This design was run with modified .lib files in place of the original ASAP7 PDK's. Gate delays, capacitances and power were changed (see the excerpt below), so these are not the results of the original ASAP7. The PDK's .lef, .gds and wire RC files are unchanged.

File: config.mk
export PLATFORM = asap7
export DESIGN_NAME = instr_fetch_unit_flat
export DESIGN_NICKNAME = d
export VERILOG_FILES = /design/src/rtl/cpu_pkg.sv /design/src/rtl/instr_fetch_unit_if.sv /design/src/rtl/instr_fetch_unit_imm_gen.sv /design/src/rtl/instr_fetch_unit.sv /design/src/flat_wrapper.sv
export SDC_FILE = /design/constraint.sdc
export NUM_CORES = 1
export LEC_CHECK = 0
export ABC_CLOCK_PERIOD_IN_PS = 650
export BUFFER_PORTS_ARGS = -buffer_cell BUFx4_ASAP7_75t_R
export CORE_AREA = 3 3 17.4 17.6
export CORNER = TC
export DETAILED_ROUTE_END_ITERATION = 10
export DIE_AREA = 0 0 20.4 20.6
export GPL_ROUTABILITY_DRIVEN = 0
export PLACE_DENSITY = 0.47
export SLEW_MARGIN = 20
export SYNTH_ARGS = -nofsm -noshare
export SYNTH_HDL_FRONTEND = slang
export SYNTH_HIERARCHICAL = 1
export SYNTH_MINIMUM_KEEP_SIZE = 0
export SYNTH_SLANG_ARGS = --single-unit
export TC_NLDM_LIB_FILES = /design/modified/asap7sc7p5t_AO_RVT_TT_nldm_211120.lib /design/modified/asap7sc7p5t_INVBUF_RVT_TT_nldm_220122.lib /design/modified/asap7sc7p5t_OA_RVT_TT_nldm_211120.lib /design/modified/asap7sc7p5t_SIMPLE_RVT_TT_nldm_211120.lib /design/modified/asap7sc7p5t_SEQ_RVT_TT_nldm_220123.lib
File: constraint.sdc
# times in ps, capacitances in fF
create_clock -name CLK -period 650 [get_ports CLK]
set_input_delay 32.5 -clock CLK [delete_from_list [all_inputs] [get_ports CLK]]
set_output_delay 32.5 -clock CLK [all_outputs]
set_load 0.5 [all_outputs]
File: src/rtl/cpu_pkg.sv
// Shared CPU constants: supported opcodes, the NOP instruction word and the fetch FSM state type.
// Purely declarative; no latency and no backpressure.
package cpu_pkg;

    localparam logic [6:0] OP_JAL    = 7'b1101111;
    localparam logic [6:0] OP_JALR   = 7'b1100111;
    localparam logic [6:0] OP_BRANCH = 7'b1100011;
    localparam logic [6:0] OP_LOAD   = 7'b0000011;
    localparam logic [6:0] OP_STORE  = 7'b0100011;
    localparam logic [6:0] OP_IMM    = 7'b0010011;
    localparam logic [6:0] OP_REG    = 7'b0110011;

    // addi x0,x0,0
    localparam logic [31:0] NOP_WORD = 32'h0000_0013;

    typedef enum logic {
        IDLE = 1'b0,
        REQ  = 1'b1
    } fetch_state_t;

    function automatic logic is_supported_op(input logic [6:0] op);
        case (op)
            OP_JAL, OP_JALR, OP_BRANCH, OP_LOAD,
            OP_STORE, OP_IMM, OP_REG: is_supported_op = 1'b1;
            default:                  is_supported_op = 1'b0;
        endcase
    endfunction

endpackage

File: src/rtl/instr_fetch_unit_if.sv
// Instruction-memory req/ack bus: the fetch unit is master, the memory is slave.
// No storage of its own; the slave holds off the master by delaying im_ack.
interface instr_fetch_unit_if #(
    parameter int XLEN = 32
);
    logic            im_req;
    logic [XLEN-1:0] im_addr;
    logic            im_ack;
    logic [XLEN-1:0] im_rdata;

    modport master (
        output im_req,
        output im_addr,
        input  im_ack,
        input  im_rdata
    );

    modport slave (
        input  im_req,
        input  im_addr,
        output im_ack,
        output im_rdata
    );
endinterface

File: src/rtl/instr_fetch_unit_imm_gen.sv
// Immediate generator: sign-extended I/S/B/J immediate selected by the opcode in IR.
// Purely combinational, zero latency, no backpressure.
module imm_gen
    import cpu_pkg::*;
#(
    parameter int XLEN = 32
) (
    input  logic [XLEN-1:0] IR,
    output logic [XLEN-1:0] IMM
);

    always_comb begin
        IMM = '0;
        case (IR[6:0])
            OP_LOAD, OP_IMM, OP_JALR:
                IMM = {{(XLEN-12){IR[31]}}, IR[31:20]};
            OP_STORE:
                IMM = {{(XLEN-12){IR[31]}}, IR[31:25], IR[11:7]};
            OP_BRANCH:
                IMM = {{(XLEN-13){IR[31]}}, IR[31], IR[7], IR[30:25], IR[11:8], 1'b0};
            OP_JAL:
                IMM = {{(XLEN-21){IR[31]}}, IR[31], IR[19:12], IR[20], IR[30:21], 1'b0};
            default:
                IMM = '0;
        endcase
    end

endmodule

File: src/rtl/instr_fetch_unit.sv
// Fetch unit: req/ack fetch of the word at PC into IR, then field/immediate decode; IR ready 2 edges after IMRead.
// Memory stalls by withholding im_ack (fetch_busy held); FETCH_TIMEOUT_EN adds an abort after TIMEOUT_CYCLES.
module instr_fetch_unit
    import cpu_pkg::*;
#(
    parameter int              XLEN           = 32,
    parameter int              TIMEOUT_CYCLES = 16,
    parameter logic [XLEN-1:0] NOP_WORD       = cpu_pkg::NOP_WORD
) (
    input  logic                CLK,
    input  logic                RST,
    input  logic [XLEN-1:0]     PC,
    input  logic                IMRead,
    input  logic                IRWrite,
    instr_fetch_unit_if.master  im,
    output logic [XLEN-1:0]     IR,
    output logic [6:0]          OPCODE,
    output logic [2:0]          func3,
    output logic [6:0]          func7,
    output logic [4:0]          rs1,
    output logic [4:0]          rs2,
    output logic [4:0]          rd,
    output logic [XLEN-1:0]     IMM,
    output logic                fetch_busy,
    output logic                fetch_valid,
    output logic                illegal,
    output logic                fetch_err
);

    fetch_state_t    state;
    logic            im_req_q;
    logic [XLEN-1:0] im_addr_q;
    logic [XLEN-1:0] ir_q;
    logic            ir_wr_q;
    logic            fetch_valid_q;

`ifdef FETCH_TIMEOUT_EN
    localparam logic [7:0] WAIT_LAST = 8'(TIMEOUT_CYCLES - 1);
    logic [7:0] wait_cnt;
    logic       fetch_err_q;
`else
    localparam int unused_timeout_cycles = TIMEOUT_CYCLES;
`endif

    logic [1:0] unused_pc_lsb;
    assign unused_pc_lsb = PC[1:0];

    always_ff @(posedge CLK or posedge RST) begin
        if (RST) begin
            state         <= IDLE;
            im_req_q      <= 1'b0;
            im_addr_q     <= '0;
            ir_q          <= NOP_WORD;
            ir_wr_q       <= 1'b0;
            fetch_valid_q <= 1'b0;
`ifdef FETCH_TIMEOUT_EN
            wait_cnt      <= '0;
            fetch_err_q   <= 1'b0;
`endif
        end else begin
            case (state)
                IDLE: begin
                    // A late ack landing here belongs to no request and is dropped.
                    if (IMRead) begin
                        im_addr_q     <= {PC[XLEN-1:2], 2'b00};
                        ir_wr_q       <= IRWrite;
                        im_req_q      <= 1'b1;
                        fetch_valid_q <= 1'b0;
                        state         <= REQ;
`ifdef FETCH_TIMEOUT_EN
                        wait_cnt      <= '0;
                        fetch_err_q   <= 1'b0;
`endif
                    end
                end
                REQ: begin
                    if (im.im_ack) begin
                        if (ir_wr_q) begin
                            ir_q <= im.im_rdata;
                        end
                        im_req_q      <= 1'b0;
                        fetch_valid_q <= 1'b1;
                        state         <= IDLE;
                    end
`ifdef FETCH_TIMEOUT_EN
                    // Ack takes priority over the abort when both land on the same edge.
                    else if (wait_cnt == WAIT_LAST) begin
                        ir_q          <= NOP_WORD;
                        im_req_q      <= 1'b0;
                        fetch_valid_q <= 1'b1;
                        fetch_err_q   <= 1'b1;
                        state         <= IDLE;
                    end else begin
                        wait_cnt <= wait_cnt + 8'd1;
                    end
`endif
                end
                default: state <= IDLE;
            endcase
        end
    end

    assign im.im_req    = im_req_q;
    assign im.im_addr   = im_addr_q;
    assign IR           = ir_q;
    assign fetch_valid  = fetch_valid_q;
    assign fetch_busy   = (state == REQ) | ((state == IDLE) & IMRead);

`ifdef FETCH_TIMEOUT_EN
    assign fetch_err = fetch_err_q;
`else
    assign fetch_err = 1'b0;
`endif

    assign OPCODE  = ir_q[6:0];
    assign rd      = ir_q[11:7];
    assign func3   = ir_q[14:12];
    assign rs1     = ir_q[19:15];
    assign rs2     = ir_q[24:20];
    assign func7   = ir_q[31:25];
    assign illegal = ~is_supported_op(ir_q[6:0]);

    imm_gen #(
        .XLEN (XLEN)
    ) u_imm_gen (
        .IR  (ir_q),
        .IMM (IMM)
    );

endmodule
File: src/flat_wrapper.sv
// flat-port wrapper written by rule: the top's interface ports become plain ports
module instr_fetch_unit_flat import cpu_pkg::*;
#(
    parameter int              XLEN           = 32,
    parameter int              TIMEOUT_CYCLES = 16,
    parameter logic [XLEN-1:0] NOP_WORD       = cpu_pkg::NOP_WORD
)
  (CLK, RST, PC, IMRead, IRWrite, IR, OPCODE, func3, func7, rs1, rs2, rd, IMM, fetch_busy, fetch_valid, illegal, fetch_err, im_im_req, im_im_addr, im_im_ack, im_im_rdata);
  instr_fetch_unit_if #(.XLEN(XLEN)) im_i ();
  input  logic CLK;
  input  logic RST;
  input  logic [XLEN-1:0] PC;
  input  logic IMRead;
  input  logic IRWrite;
  output logic [XLEN-1:0] IR;
  output logic [6:0] OPCODE;
  output logic [2:0] func3;
  output logic [6:0] func7;
  output logic [4:0] rs1;
  output logic [4:0] rs2;
  output logic [4:0] rd;
  output logic [XLEN-1:0] IMM;
  output logic fetch_busy;
  output logic fetch_valid;
  output logic illegal;
  output logic fetch_err;
  output wire logic [$bits(im_i.im_req)-1:0] im_im_req;
  output wire logic [$bits(im_i.im_addr)-1:0] im_im_addr;
  input wire logic [$bits(im_i.im_ack)-1:0] im_im_ack;
  input wire logic [$bits(im_i.im_rdata)-1:0] im_im_rdata;
  assign im_im_req = im_i.im_req;
  assign im_im_addr = im_i.im_addr;
  assign im_i.im_ack = im_im_ack;
  assign im_i.im_rdata = im_im_rdata;
  instr_fetch_unit #(.XLEN(XLEN), .TIMEOUT_CYCLES(TIMEOUT_CYCLES), .NOP_WORD(NOP_WORD)) u_core (.CLK(CLK), .RST(RST), .PC(PC), .IMRead(IMRead), .IRWrite(IRWrite), .im(im_i), .IR(IR), .OPCODE(OPCODE), .func3(func3), .func7(func7), .rs1(rs1), .rs2(rs2), .rd(rd), .IMM(IMM), .fetch_busy(fetch_busy), .fetch_valid(fetch_valid), .illegal(illegal), .fetch_err(fetch_err));
endmodule
File: asap7_excerpts/config.mk
# Some lines of asap7/config.mk
# The design's config.mk overrides what is set with ?=.
export DONT_USE_CELLS          = *x1p*_ASAP7* *xp*_ASAP7*
export DONT_USE_CELLS          += SDF* ICG*
export IO_PLACER_H             ?= M4
export IO_PLACER_V             ?= M5
export PLACE_DENSITY ?= 0.60
export MIN_ROUTING_LAYER       ?= M2
export MIN_CLK_ROUTING_LAYER   ?= M4
export MAX_ROUTING_LAYER       ?= M7
File: asap7_excerpts/tech.lef
# Some lines of asap7/lef/asap7_tech_1x_201209.lef
LAYER M1
  TYPE ROUTING ;
  DIRECTION VERTICAL ;
  PITCH 0.036 ;
  WIDTH 0.018 ;
END M1
LAYER M2
  TYPE ROUTING ;
  DIRECTION HORIZONTAL ;
  WIDTH 0.018 ;
  PITCH 0.045 0.036 ;
END M2
LAYER M3
  TYPE ROUTING ;
  DIRECTION VERTICAL ;
  PITCH 0.036 ;
  WIDTH 0.018 ;
END M3
LAYER M4
  TYPE ROUTING ;
  DIRECTION HORIZONTAL ;
  PITCH 0.048 ;
  WIDTH 0.024 ;
END M4
LAYER M5
  TYPE ROUTING ;
  DIRECTION VERTICAL ;
  PITCH 0.048 ;
  WIDTH 0.024 ;
END M5
LAYER M6
  TYPE ROUTING ;
  DIRECTION HORIZONTAL ;
  PITCH 0.064 ;
  WIDTH 0.032 ;
END M6
LAYER M7
  TYPE ROUTING ;
  DIRECTION VERTICAL ;
  PITCH 0.064 ;
  WIDTH 0.032 ;
  TYPE ROUTING ;
  DIRECTION VERTICAL ;
END M7
# Some lines of asap7/lef/asap7sc7p5t_28_R_1x_220121a.lef
SITE asap7sc7p5t
  CLASS CORE ;
  SIZE 0.054 BY 0.270 ;
END asap7sc7p5t
File: asap7_excerpts/setRC.tcl
# Some lines of asap7/setRC.tcl
# Resistance in kohm and capacitance in fF, per um of wire. Final timing uses extracted values instead.
set_layer_rc -layer M2 -resistance 4.62311E-02 -capacitance 1.84542E-01
set_layer_rc -layer M3 -resistance 3.63251E-02 -capacitance 1.53955E-01
set_layer_rc -layer M4 -resistance 2.03083E-02 -capacitance 1.89434E-01
set_layer_rc -layer M5 -resistance 1.93005E-02 -capacitance 1.71593E-01
set_layer_rc -layer M6 -resistance 1.18619E-02 -capacitance 1.76146E-01
set_layer_rc -layer M7 -resistance 1.25311E-02 -capacitance 1.47030E-01
set_wire_rc -signal -resistance 3.23151E-02 -capacitance 1.73323E-01
set_wire_rc -clock -resistance 5.13971E-02 -capacitance 1.44549E-01
File: asap7_excerpts/modified/cells.lib
/* modified .lib: these are not the original PDK's values */
/* An excerpt, not the whole library; the values are the modified ones that the flow read. It holds,
   for a selection of cell families, the type with the most total area after synthesis. It also
   covers part of the worst setup path after layout. Delay tables are given for some arcs of that
   path, cut to the rows and columns near its slews and loads. Further tables are examples, with
   their first few index points only. Units and nominal conditions, the same in each file, are given
   once. Everything else is left out. */
/* /design/modified/asap7sc7p5t_AO_RVT_TT_nldm_211120.lib (modified) */
library (asap7sc7p5t_AO_RVT_TT_nldm_211120) {
  delay_model : table_lookup;
  capacitive_load_unit (1,ff);
  leakage_power_unit : "1pW";
  time_unit : "1ps";
  voltage_unit : "1V";
  nom_voltage : 0.7;
  lu_table_template (delay_template_7x7_x1) {
    variable_1 : input_net_transition;
    variable_2 : total_output_net_capacitance;
  }
  cell (AO21x1_ASAP7_75t_R) {
    area : 0.08748;
    leakage_power () {
      value : 206.266;
    }
    pin (Y) {
      direction : output;
      function : "(A1 * A2) + (B)";
      max_capacitance : 46.08;
      timing () {
        related_pin : "A1";
        timing_sense : positive_unate;
        timing_type : combinational;
        cell_rise (delay_template_7x7_x1) {
          index_1 ("5, 10");
          index_2 ("0.72, 1.44, 2.88");
          values ( \
            "29.9547, 35.8341, 46.5175", \
            "31.9451, 37.8216, 48.4952" \
          );
        }
      }
    }
    pin (A1) {
      direction : input;
      capacitance : 0.561585;
      rise_capacitance : 0.561585;
      fall_capacitance : 0.552954;
    }
    pin (A2) {
      direction : input;
      capacitance : 0.57572;
      rise_capacitance : 0.57572;
      fall_capacitance : 0.575306;
    }
    pin (B) {
      direction : input;
      capacitance : 0.576444;
      rise_capacitance : 0.570155;
      fall_capacitance : 0.576444;
    }
  }
}
/* /design/modified/asap7sc7p5t_INVBUF_RVT_TT_nldm_220122.lib (modified) */
library (asap7sc7p5t_INVBUF_RVT_TT_nldm_211120) {
  lu_table_template (delay_template_7x7_x1) {
    variable_1 : input_net_transition;
    variable_2 : total_output_net_capacitance;
  }
  power_lut_template (power_template_7x7_x1) {
    variable_1 : input_transition_time;
    variable_2 : total_output_net_capacitance;
  }
  cell (BUFx2_ASAP7_75t_R) {
    area : 0.0729;
    leakage_power () {
      value : 121.419;
    }
    pin (Y) {
      direction : output;
      function : "A";
      max_capacitance : 92.16;
      internal_power () {
        related_pin : "A";
        rise_power (power_template_7x7_x1) {
          index_1 ("5, 10");
          index_2 ("1.44, 2.88, 5.76");
          values ( \
            "0.152938, 0.160252, 0.166856", \
            "0.14973, 0.156437, 0.163916" \
          );
        }
      }
    }
    pin (A) {
      direction : input;
      capacitance : 0.747991;
      rise_capacitance : 0.747991;
      fall_capacitance : 0.747922;
    }
  }
  cell (BUFx4_ASAP7_75t_R) {
    area : 0.10206;
    pin (Y) {
      direction : output;
      function : "A";
      max_capacitance : 184.32;
      timing () {
        related_pin : "A";
        timing_sense : positive_unate;
        timing_type : combinational;
        cell_fall (delay_template_7x7_x1) {
          index_1 ("40, 80");
          index_2 ("2.88, 5.76");
          values ( \
            "52.5307, 57.4355", \
            "68.8094, 74.02" \
          );
        }
      }
    }
    pin (A) {
      direction : input;
      capacitance : 0.754251;
      rise_capacitance : 0.754251;
      fall_capacitance : 0.754032;
    }
  }
  cell (INVx1_ASAP7_75t_R) {
    area : 0.04374;
    leakage_power () {
      value : 64.4601;
    }
    pin (Y) {
      direction : output;
      function : "!A";
      max_capacitance : 46.08;
      timing () {
        related_pin : "A";
        timing_sense : negative_unate;
        timing_type : combinational;
        cell_rise (delay_template_7x7_x1) {
          index_1 ("20, 40, 80");
          index_2 ("5.76, 11.52, 23.04");
          values ( \
            "35.7033, 60.546, 110.557", \
            "43.9581, 68.7643, 118.578", \
            "59.7516, 85.7485, 135.333" \
          );
        }
      }
    }
    pin (A) {
      direction : input;
      capacitance : 0.818305;
      rise_capacitance : 0.818305;
      fall_capacitance : 0.817934;
    }
  }
}
/* /design/modified/asap7sc7p5t_OA_RVT_TT_nldm_211120.lib (modified) */
library (asap7sc7p5t_OA_RVT_TT_nldm_211120) {
  lu_table_template (delay_template_7x7_x1) {
    variable_1 : input_net_transition;
    variable_2 : total_output_net_capacitance;
  }
  power_lut_template (power_template_7x7_x1) {
    variable_1 : input_transition_time;
    variable_2 : total_output_net_capacitance;
  }
  cell (OA21x2_ASAP7_75t_R) {
    area : 0.10206;
    leakage_power () {
      value : 168.931;
    }
    pin (Y) {
      direction : output;
      function : "(A1 * B) + (A2 * B)";
      max_capacitance : 92.16;
      timing () {
        related_pin : "A1";
        timing_sense : positive_unate;
        timing_type : combinational;
        cell_rise (delay_template_7x7_x1) {
          index_1 ("5, 10, 20");
          index_2 ("1.44, 2.88, 5.76");
          values ( \
            "23.7694, 27.9254, 35.1386", \
            "25.4833, 29.6364, 36.8407", \
            "29.2137, 33.3037, 40.5207" \
          );
        }
      }
      internal_power () {
        related_pin : "B";
        when : "(!A1 * A2)";
        rise_power (power_template_7x7_x1) {
          index_1 ("5, 10");
          index_2 ("1.44, 2.88");
          values ( \
            "0.145887, 0.152937", \
            "0.142777, 0.149614" \
          );
        }
      }
    }
    pin (A1) {
      direction : input;
      capacitance : 0.676714;
      rise_capacitance : 0.667517;
      fall_capacitance : 0.676714;
    }
    pin (A2) {
      direction : input;
      capacitance : 0.713567;
      rise_capacitance : 0.712387;
      fall_capacitance : 0.713567;
    }
    pin (B) {
      direction : input;
      capacitance : 0.698638;
      rise_capacitance : 0.698638;
      fall_capacitance : 0.689435;
    }
  }
}
/* /design/modified/asap7sc7p5t_SIMPLE_RVT_TT_nldm_211120.lib (modified) */
library (asap7sc7p5t_SIMPLE_RVT_TT_nldm_211120) {
  lu_table_template (delay_template_7x7_x1) {
    variable_1 : input_net_transition;
    variable_2 : total_output_net_capacitance;
  }
  cell (AND2x2_ASAP7_75t_R) {
    area : 0.08748;
    leakage_power () {
      value : 131.812;
    }
    pin (Y) {
      direction : output;
      function : "(A * B)";
      max_capacitance : 92.16;
    }
    pin (A) {
      direction : input;
      capacitance : 0.642824;
      rise_capacitance : 0.642824;
      fall_capacitance : 0.625237;
    }
    pin (B) {
      direction : input;
      capacitance : 0.700008;
      rise_capacitance : 0.699613;
      fall_capacitance : 0.700008;
    }
  }
  cell (AND4x2_ASAP7_75t_R) {
    area : 0.11664;
    pin (Y) {
      direction : output;
      function : "(A * B * C * D)";
      max_capacitance : 92.16;
      timing () {
        related_pin : "D";
        timing_sense : positive_unate;
        timing_type : combinational;
        cell_fall (delay_template_7x7_x1) {
          index_1 ("40, 80");
          index_2 ("1.44, 2.88, 5.76");
          values ( \
            "37.291, 41.0221, 47.5318", \
            "48.5243, 52.5123, 59.1567" \
          );
        }
      }
    }
    pin (A) {
      direction : input;
      capacitance : 0.790156;
      rise_capacitance : 0.788868;
      fall_capacitance : 0.790156;
    }
    pin (B) {
      direction : input;
      capacitance : 0.733036;
      rise_capacitance : 0.733036;
      fall_capacitance : 0.718495;
    }
    pin (C) {
      direction : input;
      capacitance : 0.729748;
      rise_capacitance : 0.729748;
      fall_capacitance : 0.713457;
    }
    pin (D) {
      direction : input;
      capacitance : 0.752535;
      rise_capacitance : 0.752535;
      fall_capacitance : 0.73566;
    }
  }
  cell (NAND2x1_ASAP7_75t_R) {
    area : 0.08748;
    leakage_power () {
      value : 132.291;
    }
    pin (Y) {
      direction : output;
      function : "(!A) + (!B)";
      max_capacitance : 46.08;
      timing () {
        related_pin : "A";
        timing_sense : negative_unate;
        timing_type : combinational;
        cell_rise (delay_template_7x7_x1) {
          index_1 ("5, 10");
          index_2 ("0.72, 1.44");
          values ( \
            "12.245, 15.7427", \
            "14.2691, 17.8817" \
          );
        }
      }
    }
    pin (A) {
      direction : input;
      capacitance : 1.13871;
      rise_capacitance : 1.13871;
      fall_capacitance : 1.09707;
    }
    pin (B) {
      direction : input;
      capacitance : 1.13888;
      rise_capacitance : 1.13717;
      fall_capacitance : 1.13888;
    }
  }
  cell (NOR2x2_ASAP7_75t_R) {
    area : 0.1458;
    leakage_power () {
      value : 264.243;
    }
    pin (Y) {
      direction : output;
      function : "(!A * !B)";
      max_capacitance : 92.16;
      timing () {
        related_pin : "A";
        timing_sense : negative_unate;
        timing_type : combinational;
        cell_fall (delay_template_7x7_x1) {
          index_1 ("80, 160");
          index_2 ("1.44, 2.88");
          values ( \
            "34.969, 42.1389", \
            "47.3547, 57.2079" \
          );
        }
      }
    }
    pin (A) {
      direction : input;
      capacitance : 2.85757;
      rise_capacitance : 2.75671;
      fall_capacitance : 2.85757;
    }
    pin (B) {
      direction : input;
      capacitance : 3.03523;
      rise_capacitance : 3.03523;
      fall_capacitance : 3.02441;
    }
  }
  cell (OR3x2_ASAP7_75t_R) {
    area : 0.10206;
    pin (Y) {
      direction : output;
      function : "(A) + (B) + (C)";
      max_capacitance : 92.16;
      timing () {
        related_pin : "C";
        timing_sense : positive_unate;
        timing_type : combinational;
        cell_fall (delay_template_7x7_x1) {
          index_1 ("20, 40, 80");
          index_2 ("5.76, 11.52");
          values ( \
            "86.2011, 105.665", \
            "93.0037, 112.365", \
            "104.268, 124.056" \
          );
        }
      }
    }
    pin (A) {
      direction : input;
      capacitance : 0.626948;
      rise_capacitance : 0.626948;
      fall_capacitance : 0.62616;
    }
    pin (B) {
      direction : input;
      capacitance : 0.584179;
      rise_capacitance : 0.572125;
      fall_capacitance : 0.584179;
    }
    pin (C) {
      direction : input;
      capacitance : 0.615298;
      rise_capacitance : 0.603029;
      fall_capacitance : 0.615298;
    }
  }
  cell (OR4x1_ASAP7_75t_R) {
    area : 0.10206;
    leakage_power () {
      value : 86.1621;
    }
    pin (Y) {
      direction : output;
      function : "(A) + (B) + (C) + (D)";
      max_capacitance : 46.08;
    }
    pin (A) {
      direction : input;
      capacitance : 0.631946;
      rise_capacitance : 0.631946;
      fall_capacitance : 0.628048;
    }
    pin (B) {
      direction : input;
      capacitance : 0.584966;
      rise_capacitance : 0.573538;
      fall_capacitance : 0.584966;
    }
    pin (C) {
      direction : input;
      capacitance : 0.580644;
      rise_capacitance : 0.569251;
      fall_capacitance : 0.580644;
    }
    pin (D) {
      direction : input;
      capacitance : 0.601266;
      rise_capacitance : 0.58808;
      fall_capacitance : 0.601266;
    }
  }
  cell (TIEHIx1_ASAP7_75t_R) {
    area : 0.04374;
    leakage_power () {
      value : 1.4117;
    }
    pin (H) {
      direction : output;
      function : "1";
    }
  }
}
/* /design/modified/asap7sc7p5t_SEQ_RVT_TT_nldm_220123.lib (modified) */
library (asap7sc7p5t_SEQ_RVT_TT_nldm_220123) {
  lu_table_template (delay_template_7x7) {
    variable_1 : input_net_transition;
    variable_2 : total_output_net_capacitance;
  }
  power_lut_template (passive_power_template_7x1) {
    variable_1 : input_transition_time;
  }
  cell (DFFASRHQNx1_ASAP7_75t_R) {
    area : 0.37908;
    leakage_power () {
      value : 323.182;
    }
    pin (QN) {
      direction : output;
      function : "IQN";
      max_capacitance : 46.08;
      timing () {
        related_pin : "CLK";
        timing_sense : non_unate;
        timing_type : rising_edge;
        cell_fall (delay_template_7x7) {
          index_1 ("40, 80");
          index_2 ("0.72, 1.44, 2.88");
          values ( \
            "95.1952, 104.012, 117.741", \
            "107.576, 116.421, 130.154" \
          );
        }
      }
    }
    pin (CLK) {
      direction : input;
      capacitance : 0.680462;
      rise_capacitance : 0.680462;
      fall_capacitance : 0.677811;
      internal_power () {
        when : "(!D * !RESETN * !SETN * !QN)";
        rise_power (passive_power_template_7x1) {
          index_1 ("5, 10, 20");
          values ( \
            "0.229632, 0.227133, 0.222936" \
          );
        }
      }
    }
    pin (D) {
      direction : input;
      capacitance : 0.825668;
      rise_capacitance : 0.825668;
      fall_capacitance : 0.82137;
    }
    pin (RESETN) {
      direction : input;
      capacitance : 1.08749;
      rise_capacitance : 1.08749;
      fall_capacitance : 1.08387;
    }
    pin (SETN) {
      direction : input;
      capacitance : 1.58679;
      rise_capacitance : 1.58354;
      fall_capacitance : 1.58679;
    }
    ff (IQN,IQNN) {
      clear : "!SETN";
      clocked_on : "CLK";
      next_state : "!D";
      preset : "!RESETN";
    }
  }
}
(results with the modified .lib)
* Word-level counts from Yosys, hierarchy flattened
Index checks and enable logic that the tools add are counted.
Word-level totals: bits in registers 66, latch bits 0, RAM bits 0, bits in read-only memories 0, input bits 69, output and inout port bits 133, word-level logic and storage cells 35, memories kept 0
Cells by class: $add $sub $neg 0, $mul 0, divide/modulo/power cells 0, $lt $le $gt $ge 0, eq/ne operators 9, shift operators 0, mux-type cells 11, bitwise logic cells 4, reductions and logical operators 5
Operator list (number):
- $pmux 32 s4 | 1
- $eq 7x7->1 const B | 3
- $eq 7x6->1 const B | 2
- $eq 7x2->1 const B | 1
- $eq 7x5->1 const B | 1
- $mux 1 | 7
- $reduce_or 7->1 | 1
- $pmux 1 s2 | 3
- $ne 2x2->1 const B | 2
- $reduce_and 2->1 | 2
- $reduce_and 3->1 | 1
- $reduce_or 3->1 | 1
- $not 1->1 | 2
- $and 1x1->1 | 1
- $or 1x1->1 | 1

* Depth between registers and ports, before layout
depth in word-level cells 4, gate-level depth with buffers 6, depth with buffers taken out 5

* Cells and area by module
Netlist, hierarchy kept.
Modules (own cells, without submodules):
- instr_fetch_unit | times used 1, cells each 327, area an instance 45.985 um2, sequential area each 25.019 um2
- imm_gen | times used 1, cells each 53, area an instance 4.972 um2, sequential area each 0.000 um2

* Worst setup path after synthesis
No wires, ideal clock.
path type register to output, start point register u_core.ir_q[2], in the netlist u_core/IR[2], end point output IMM[21], arrival 391.2 ps, data required time 617.5 ps, setup slack 226.3 ps, stages on the path, launching flop included 7, path buffers 1, cell sequence DFFASRHQNx1 > INVx1 > NOR2x2 > AND4x2 > OR3x2 > AND2x2 > BUFx2
On the way: longest elaborated chain between the ends 3, elaborated cells between the ends (all ways) 8, classes of those cells eq/ne: 6; mux: 1; reduce/logical: 1
Ends and longest elaborated chain:
- start: declaration | line instr_fetch_unit.sv:33 | logic [XLEN-1:0] ir_q;
- start signal: assignment | line instr_fetch_unit.sv:79 | ir_q <= im.im_rdata;
- $eq 7x7->1 (tied with other cells) | line instr_fetch_unit_imm_gen.sv:14 | case (IR[6:0])
- $reduce_or 3->1 | line instr_fetch_unit_imm_gen.sv:14
- $pmux 32 s4 (*) | line instr_fetch_unit_imm_gen.sv:14
- end: declaration | line flat_wrapper.sv:22 | output logic [XLEN-1:0] IMM;
Every way passes the cells marked *; elsewhere a longest branch is shown, timed or not.

* Worst setup path after layout
start point register u_core.ir_q[2], in the netlist u_core/IR[2], end point output IMM[20]
Same word-level chain as after synthesis.

* Use of the excerpt's cells after synthesis
Instances and area:
- DFFASRHQNx1 | number 66, area 25.019 um2
- OA21x2 | number 65, area 6.634 um2
- BUFx2 | number 52, area 3.791 um2
- OR4x1 | number 32, area 3.266 um2
- INVx1 | number 71, area 3.106 um2
- NAND2x1 | number 31, area 2.712 um2
- AND2x2 | number 12, area 1.050 um2
- AO21x1 | number 11, area 0.962 um2
- AND4x2 | number 2, area 0.233 um2
- NOR2x2 | number 1, area 0.146 um2
- OR3x2 | number 1, area 0.102 um2
- TIEHIx1 | number 1, area 0.044 um2
- other types (18) | number 35, area 3.893 um2
- all cells | number 380, area 50.957 um2

* Cell delays on the worst setup path of the routed design
Extracted parasitics: loads include the wires, and delays are computed at the effective capacitance, not at the whole load.
Launch: path type register to output, clock arrival at the launching flip-flop 100.0 ps
Arc by arc:
- DFFASRHQNx1 | pins CLK -> QN, edges rise -> fall, wire delay to the input 0.0 ps, input transition 44.8 ps, fanout 2, load 1.54 fF, arc delay 106.4 ps, output arrival 206.4 ps
- INVx1 | pins A -> Y, edges fall -> rise, wire delay to the input 0.1 ps, input transition 43.0 ps, fanout 7, load 8.05 fF, arc delay 54.7 ps, output arrival 261.2 ps
- NOR2x2 | pins A -> Y, edges rise -> fall, wire delay to the input 0.9 ps, input transition 86.8 ps, fanout 3, load 2.44 fF, arc delay 41.1 ps, output arrival 303.1 ps
- AND4x2 | pins D -> Y, edges fall -> fall, wire delay to the input 0.3 ps, input transition 41.7 ps, fanout 7, load 5.59 fF, arc delay 47.2 ps, output arrival 350.6 ps
- OR3x2 | pins C -> Y, edges fall -> fall, wire delay to the input 0.8 ps, input transition 30.2 ps, fanout 7, load 6.40 fF, arc delay 90.9 ps, output arrival 442.3 ps
- AND2x2 | pins B -> Y, edges fall -> fall, wire delay to the input 1.2 ps, input transition 58.0 ps, fanout 12, load 9.72 fF, arc delay 60.9 ps, output arrival 504.4 ps
- BUFx4 | pins A -> Y, edges fall -> fall, wire delay to the input 1.3 ps, input transition 49.2 ps, fanout 1, load 1.10 fF, arc delay 53.2 ps, output arrival 558.9 ps
End of the path: arrival 559.0 ps, data required time 617.5 ps, setup slack 58.5 ps

(results with the modified .lib)
==> tab_implementation.tex <==
\begin{tabular}{lr}
\hline
Metric & Value \\
\hline
\multicolumn{2}{l}{\textbf{Synth}} \\
Cell area after synthesis & 51.0 um\^{}2 \\
Gate count after technology mapping & 380 \\
Mean Syn Cell Area & 0.134 um\^{}2 \\
Leading post-synthesis cells by cell area & DFFASRHQNx1\_ASAP7\_75t\_R 49\%, OA21x2\_ASAP7\_75t\_R 13\%, BUFx2\_ASAP7\_75t\_R 7.4\% \\
Total of warnings raised by yosys & 34 \\
Part of the Yosys area used for sequential elements & 49.1\% \\
Fraction of registers with async set/reset & 100\% \\
Largest area contributor in the netlist & DFFASRHQNx1\_ASAP7\_75t\_R \\
Most repeated cell in the gate-level netlist after synthesis & INVx1\_ASAP7\_75t\_R \\
Top FF cell, synth & DFFASRHQNx1\_ASAP7\_75t\_R \\
Unique masters post-synth & 30 \\
Number of synthesized register bits & 66 \\
Leading cell types by count after synthesis & 71 x INVx1\_ASAP7\_75t\_R, 66 x DFFASRHQNx1\_ASAP7\_75t\_R, 65 x OA21x2\_ASAP7\_75t\_R \\
Share of the synthesized area in the top cell type & 49.1\% \\
\multicolumn{2}{l}{\textbf{Clock network}} \\
Clock buffer count from CTS & 9 \\
Number of buffers on the longest clock path & 2 \\
Clk slew on worst S/H paths & 46 ps \\
Number of sinks on the clock net & 66 \\
Root Buffer & BUFx4\_ASAP7\_75t\_R \\
TritonCTS clock tree & built \\
Resized Gates After CTS & 0 \\
Clock insertion delay at the later pin of the skew report & 99 ps \\
Number of H-tree branching levels & 3 \\
\multicolumn{2}{l}{\textbf{Drt}} \\
M2 layer wirelength in the final routing & 545 um \\
Router iterations before antenna repair & 3 \\
Total DRC errors in the routed layout & 0 \\
Post-Route WL & 1880 um \\
Detail Route M3 WL & 845 um \\
Detail Route M4 WL & 197 um \\
Via count & 4522 \\
Average detailed-routed wire length per instance & 2.36 um \\
First DRT Iteration DRCs & 75 \\
Post-detailed-route count of antenna-violating nets & 0 \\
Via/cell ratio & 5.65 \\
\multicolumn{2}{l}{\textbf{Timing}} \\
Setup repair after global routing missed its margin & false \\
Maximum clock frequency & 1.69 GHz \\
Final period utilization & 91.0\% \\
Worst setup margin & 58.5 ps \\
Pins over their slew limit & 0 \\
Slew at the pin with the worst max-slew slack & 218 ps \\
Minimum clock period & 592 ps \\
Worst setup skew after layout & 6.54 ps \\
Max\_slew headroom & 32.0\% \\
Aggregate negative setup slack & 0 ps \\
Setup violation total in the final timing report & 0 \\
Number of hold violations in the final report & 0 \\
\multicolumn{2}{l}{\textbf{Global routing}} \\
Global-route wire length before repair & 2750 um \\
Maximum number of pins on one net before global-route repair & 38 \\
Via count of the first global-routing pass & 4472 \\
Global-route usage over all layers & 5.35\% \\
GRT Residual Overflow & 0 \\
\multicolumn{2}{l}{\textbf{Power}} \\
Switching part of the total power & 39.9\% \\
Largest vdd supply drop & 1.62 mV \\
Gate power share & 48.7\% \\
Pint & 337 uW \\
Net load switching power & 224 uW \\
Part of the total power dissipated in sequential elements & 28.7\% \\
Clock power share & 22.6\% \\
Standby leakage power & 69.1 nW \\
Power per unit of standard cell area & 6770 nW/um\^{}2 \\
\multicolumn{2}{l}{\textbf{Floorplan}} \\
Std-Cell Rows & 53 \\
IO Pins & 202 \\
Full die area & 420 um\^{}2 \\
Die width & 20.4 um \\
Core Region & 206 um\^{}2 \\
Initial core utilization & 24.8\% \\
Height of the die & 20.6 um \\
\multicolumn{2}{l}{\textbf{Run status}} \\
Status & finished, final reports clean \\
\multicolumn{2}{l}{\textbf{Min path}} \\
Cells on Worst Hold Path & 4 \\
Hold crit path type & in2reg \\
Launch instance of the worst min-delay path & PC[20] \\
Endpoint of the worst hold-timing path & u\_core/im.im\_addr[20] \\
\multicolumn{2}{l}{\textbf{Worst setup path}} \\
Endpoint class of the critical path & primary output \\
Crit Path Max Fanout & 12 \\
Kind of critical path & reg2out \\
Flop2flop setup slack & 234 ps \\
R2r worst-path depth & 4 \\
Critical Path AT & 559 ps \\
Required time of the critical path & 618 ps \\
Worst r2r src & u\_core/state \\
Endpoint of the lowest-slack register-to-register path & u\_core/im.im\_addr[26] \\
First element of the critical path & u\_core/IR[2] \\
Startpoint type of the worst setup path & flip-flop \\
\multicolumn{2}{l}{\textbf{Final layout}} \\
Post-route cell area & 82.8 um\^{}2 \\
Final core area utilization & 40.3\% \\
\# fillers & 1069 \\
Fraction of final layout cells sized beyond drive strength 1 & 58.8\% \\
Diode insertion count for antenna repair & 0 \\
Synthesis-to-layout area growth & 62.5\% \\
Post-layout net count & 758 \\
\multicolumn{2}{l}{\textbf{Place}} \\
IO Port Bufs & 196 \\
Placed Instance Area & 72.4 um\^{}2 \\
Minimum setup slack after placement & 180 ps \\
HPWL Detailed & 1480 um \\
\multicolumn{2}{l}{\textbf{Flow run}} \\
Max-cap violations & 0 \\
\hline
\end{tabular}
==> worst max-delay path, stage by stage (launching register included) <==
cell                     delay, ps
DFFASRHQNx1_ASAP7_75t_R        106
INVx1_ASAP7_75t_R               55
NOR2x2_ASAP7_75t_R              41
AND4x2_ASAP7_75t_R              47
OR3x2_ASAP7_75t_R               91
AND2x2_ASAP7_75t_R              61
BUFx4_ASAP7_75t_R               53
==> layout by cell type, fill, tap and decap left out <==
master	Yosys	layout
INVx1_ASAP7_75t_R	71	70
AND4x1_ASAP7_75t_R	1	1
BUFx24_ASAP7_75t_R	0	2
CKINVDCx5p33_ASAP7_75t_R	0	4
OA21x2_ASAP7_75t_R	65	65
TIELOx1_ASAP7_75t_R	1	3
BUFx3_ASAP7_75t_R	11	5
AND3x1_ASAP7_75t_R	1	1
OR2x2_ASAP7_75t_R	3	3
AND4x2_ASAP7_75t_R	2	2
NAND2x1_ASAP7_75t_R	31	31
OR4x1_ASAP7_75t_R	32	32
INVx2_ASAP7_75t_R	1	1
BUFx2_ASAP7_75t_R	52	95
TIEHIx1_ASAP7_75t_R	1	66
DFFASRHQNx1_ASAP7_75t_R	66	66
CKINVDCx6p67_ASAP7_75t_R	0	1
AO22x2_ASAP7_75t_R	4	4
AO22x1_ASAP7_75t_R	1	1
OR3x2_ASAP7_75t_R	1	1
NOR2x2_ASAP7_75t_R	1	1
OA211x2_ASAP7_75t_R	2	2
AND5x1_ASAP7_75t_R	2	2
OA31x2_ASAP7_75t_R	1	1
AND2x2_ASAP7_75t_R	12	12
OR5x1_ASAP7_75t_R	1	1
AO32x2_ASAP7_75t_R	1	1
OAI21x1_ASAP7_75t_R	1	1
INVx3_ASAP7_75t_R	0	1
BUFx4_ASAP7_75t_R	0	205
AND3x4_ASAP7_75t_R	1	1
AO21x1_ASAP7_75t_R	11	11
NAND2x2_ASAP7_75t_R	1	1
==> worst max path at each step <==
stage,endpoint,cells past startpoint
after floorplan,u_core/IR[0],1
after CTS,IMM[20],6
after global routing,IMM[25],6
final,IMM[20],6
after detailed placement,IMM[20],6
after global placement,IMM[20],6
==> cells by family (layout without fill, tap and decap cells) <==
group                  after synthesis  count (layout)  share of synthesized area [%]
AOI/OAI and AO/OA                   86              86                           17.7
buffers and inverters              137             384                           16.1
DFF                                 66              66                           49.1
other                                2              69                          0.172
and+or+nand+nor                     89              89                           17.0
==> sequential cells by signal, indices dropped and copies added (netlist names) <==
signal	cells
u_core/IR	32
u_core/fetch_valid	1
u_core/im.im_addr	30
u_core/im.im_req	1
u_core/ir_wr_q	1
u_core/state	1
==> power by group through the flow <==
stage                     logic [mW]  registers [mW]  clock network [mW]
after floorplan                0.146           0.162                   0
after global placement         0.264           0.165                   0
after detailed placement       0.265           0.165                   0
after CTS                      0.279           0.161               0.128
after global routing           0.291           0.163               0.133
final                          0.273           0.161               0.127
==> per-stage QoR <==
stage	cells	hold slack, ps	total power, mW
detailed placement	689	65.2	0.430
finish	800	5.35	0.561
floorplan	447	26.6	0.308
global route	800	0.108	0.587
CTS	790	0.0367	0.569
global placement	689	64.6	0.429
==> layer usage <==
metal | part of all wire [%] | GRT usage (%) | vias up
M1 | - | - | 1731
M2 | 29 | 8.41 | 2342
M3 | 45 | 10.2 | 279
M4 | 10 | 2.77 | 170
M5 | 16 | 5.20 | 0
M6 | 0 | 0 | 0
M7 | 0 | 0 | -
==> layout make-up <==
| cell class | count | area (um^2) | share of cell area [%] |
|---|---|---|---|
| inverters | 72 | 3.19 | 3.86 |
| well taps | 106 | 3.09 | 3.73 |
| flip-flops and latches | 66 | 25.0 | 30.2 |
| clock inverters | 5 | 1.63 | 1.97 |
| clock buffers | 11 | 1.79 | 2.17 |
| repair buffers | 296 | 27.4 | 33.1 |
| multi-input cells | 175 | 17.7 | 21.3 |
| tie cells | 69 | 3.02 | 3.65 |
==> what timing repair did <==
item | CTS | global route
setup buffers | 0 | 0
endpoints found under the setup margin | 0 | 0
endpoints found under the hold margin | 63 | 13
hold buffers | 85 | 10
(Power assumes the default switching activity.)
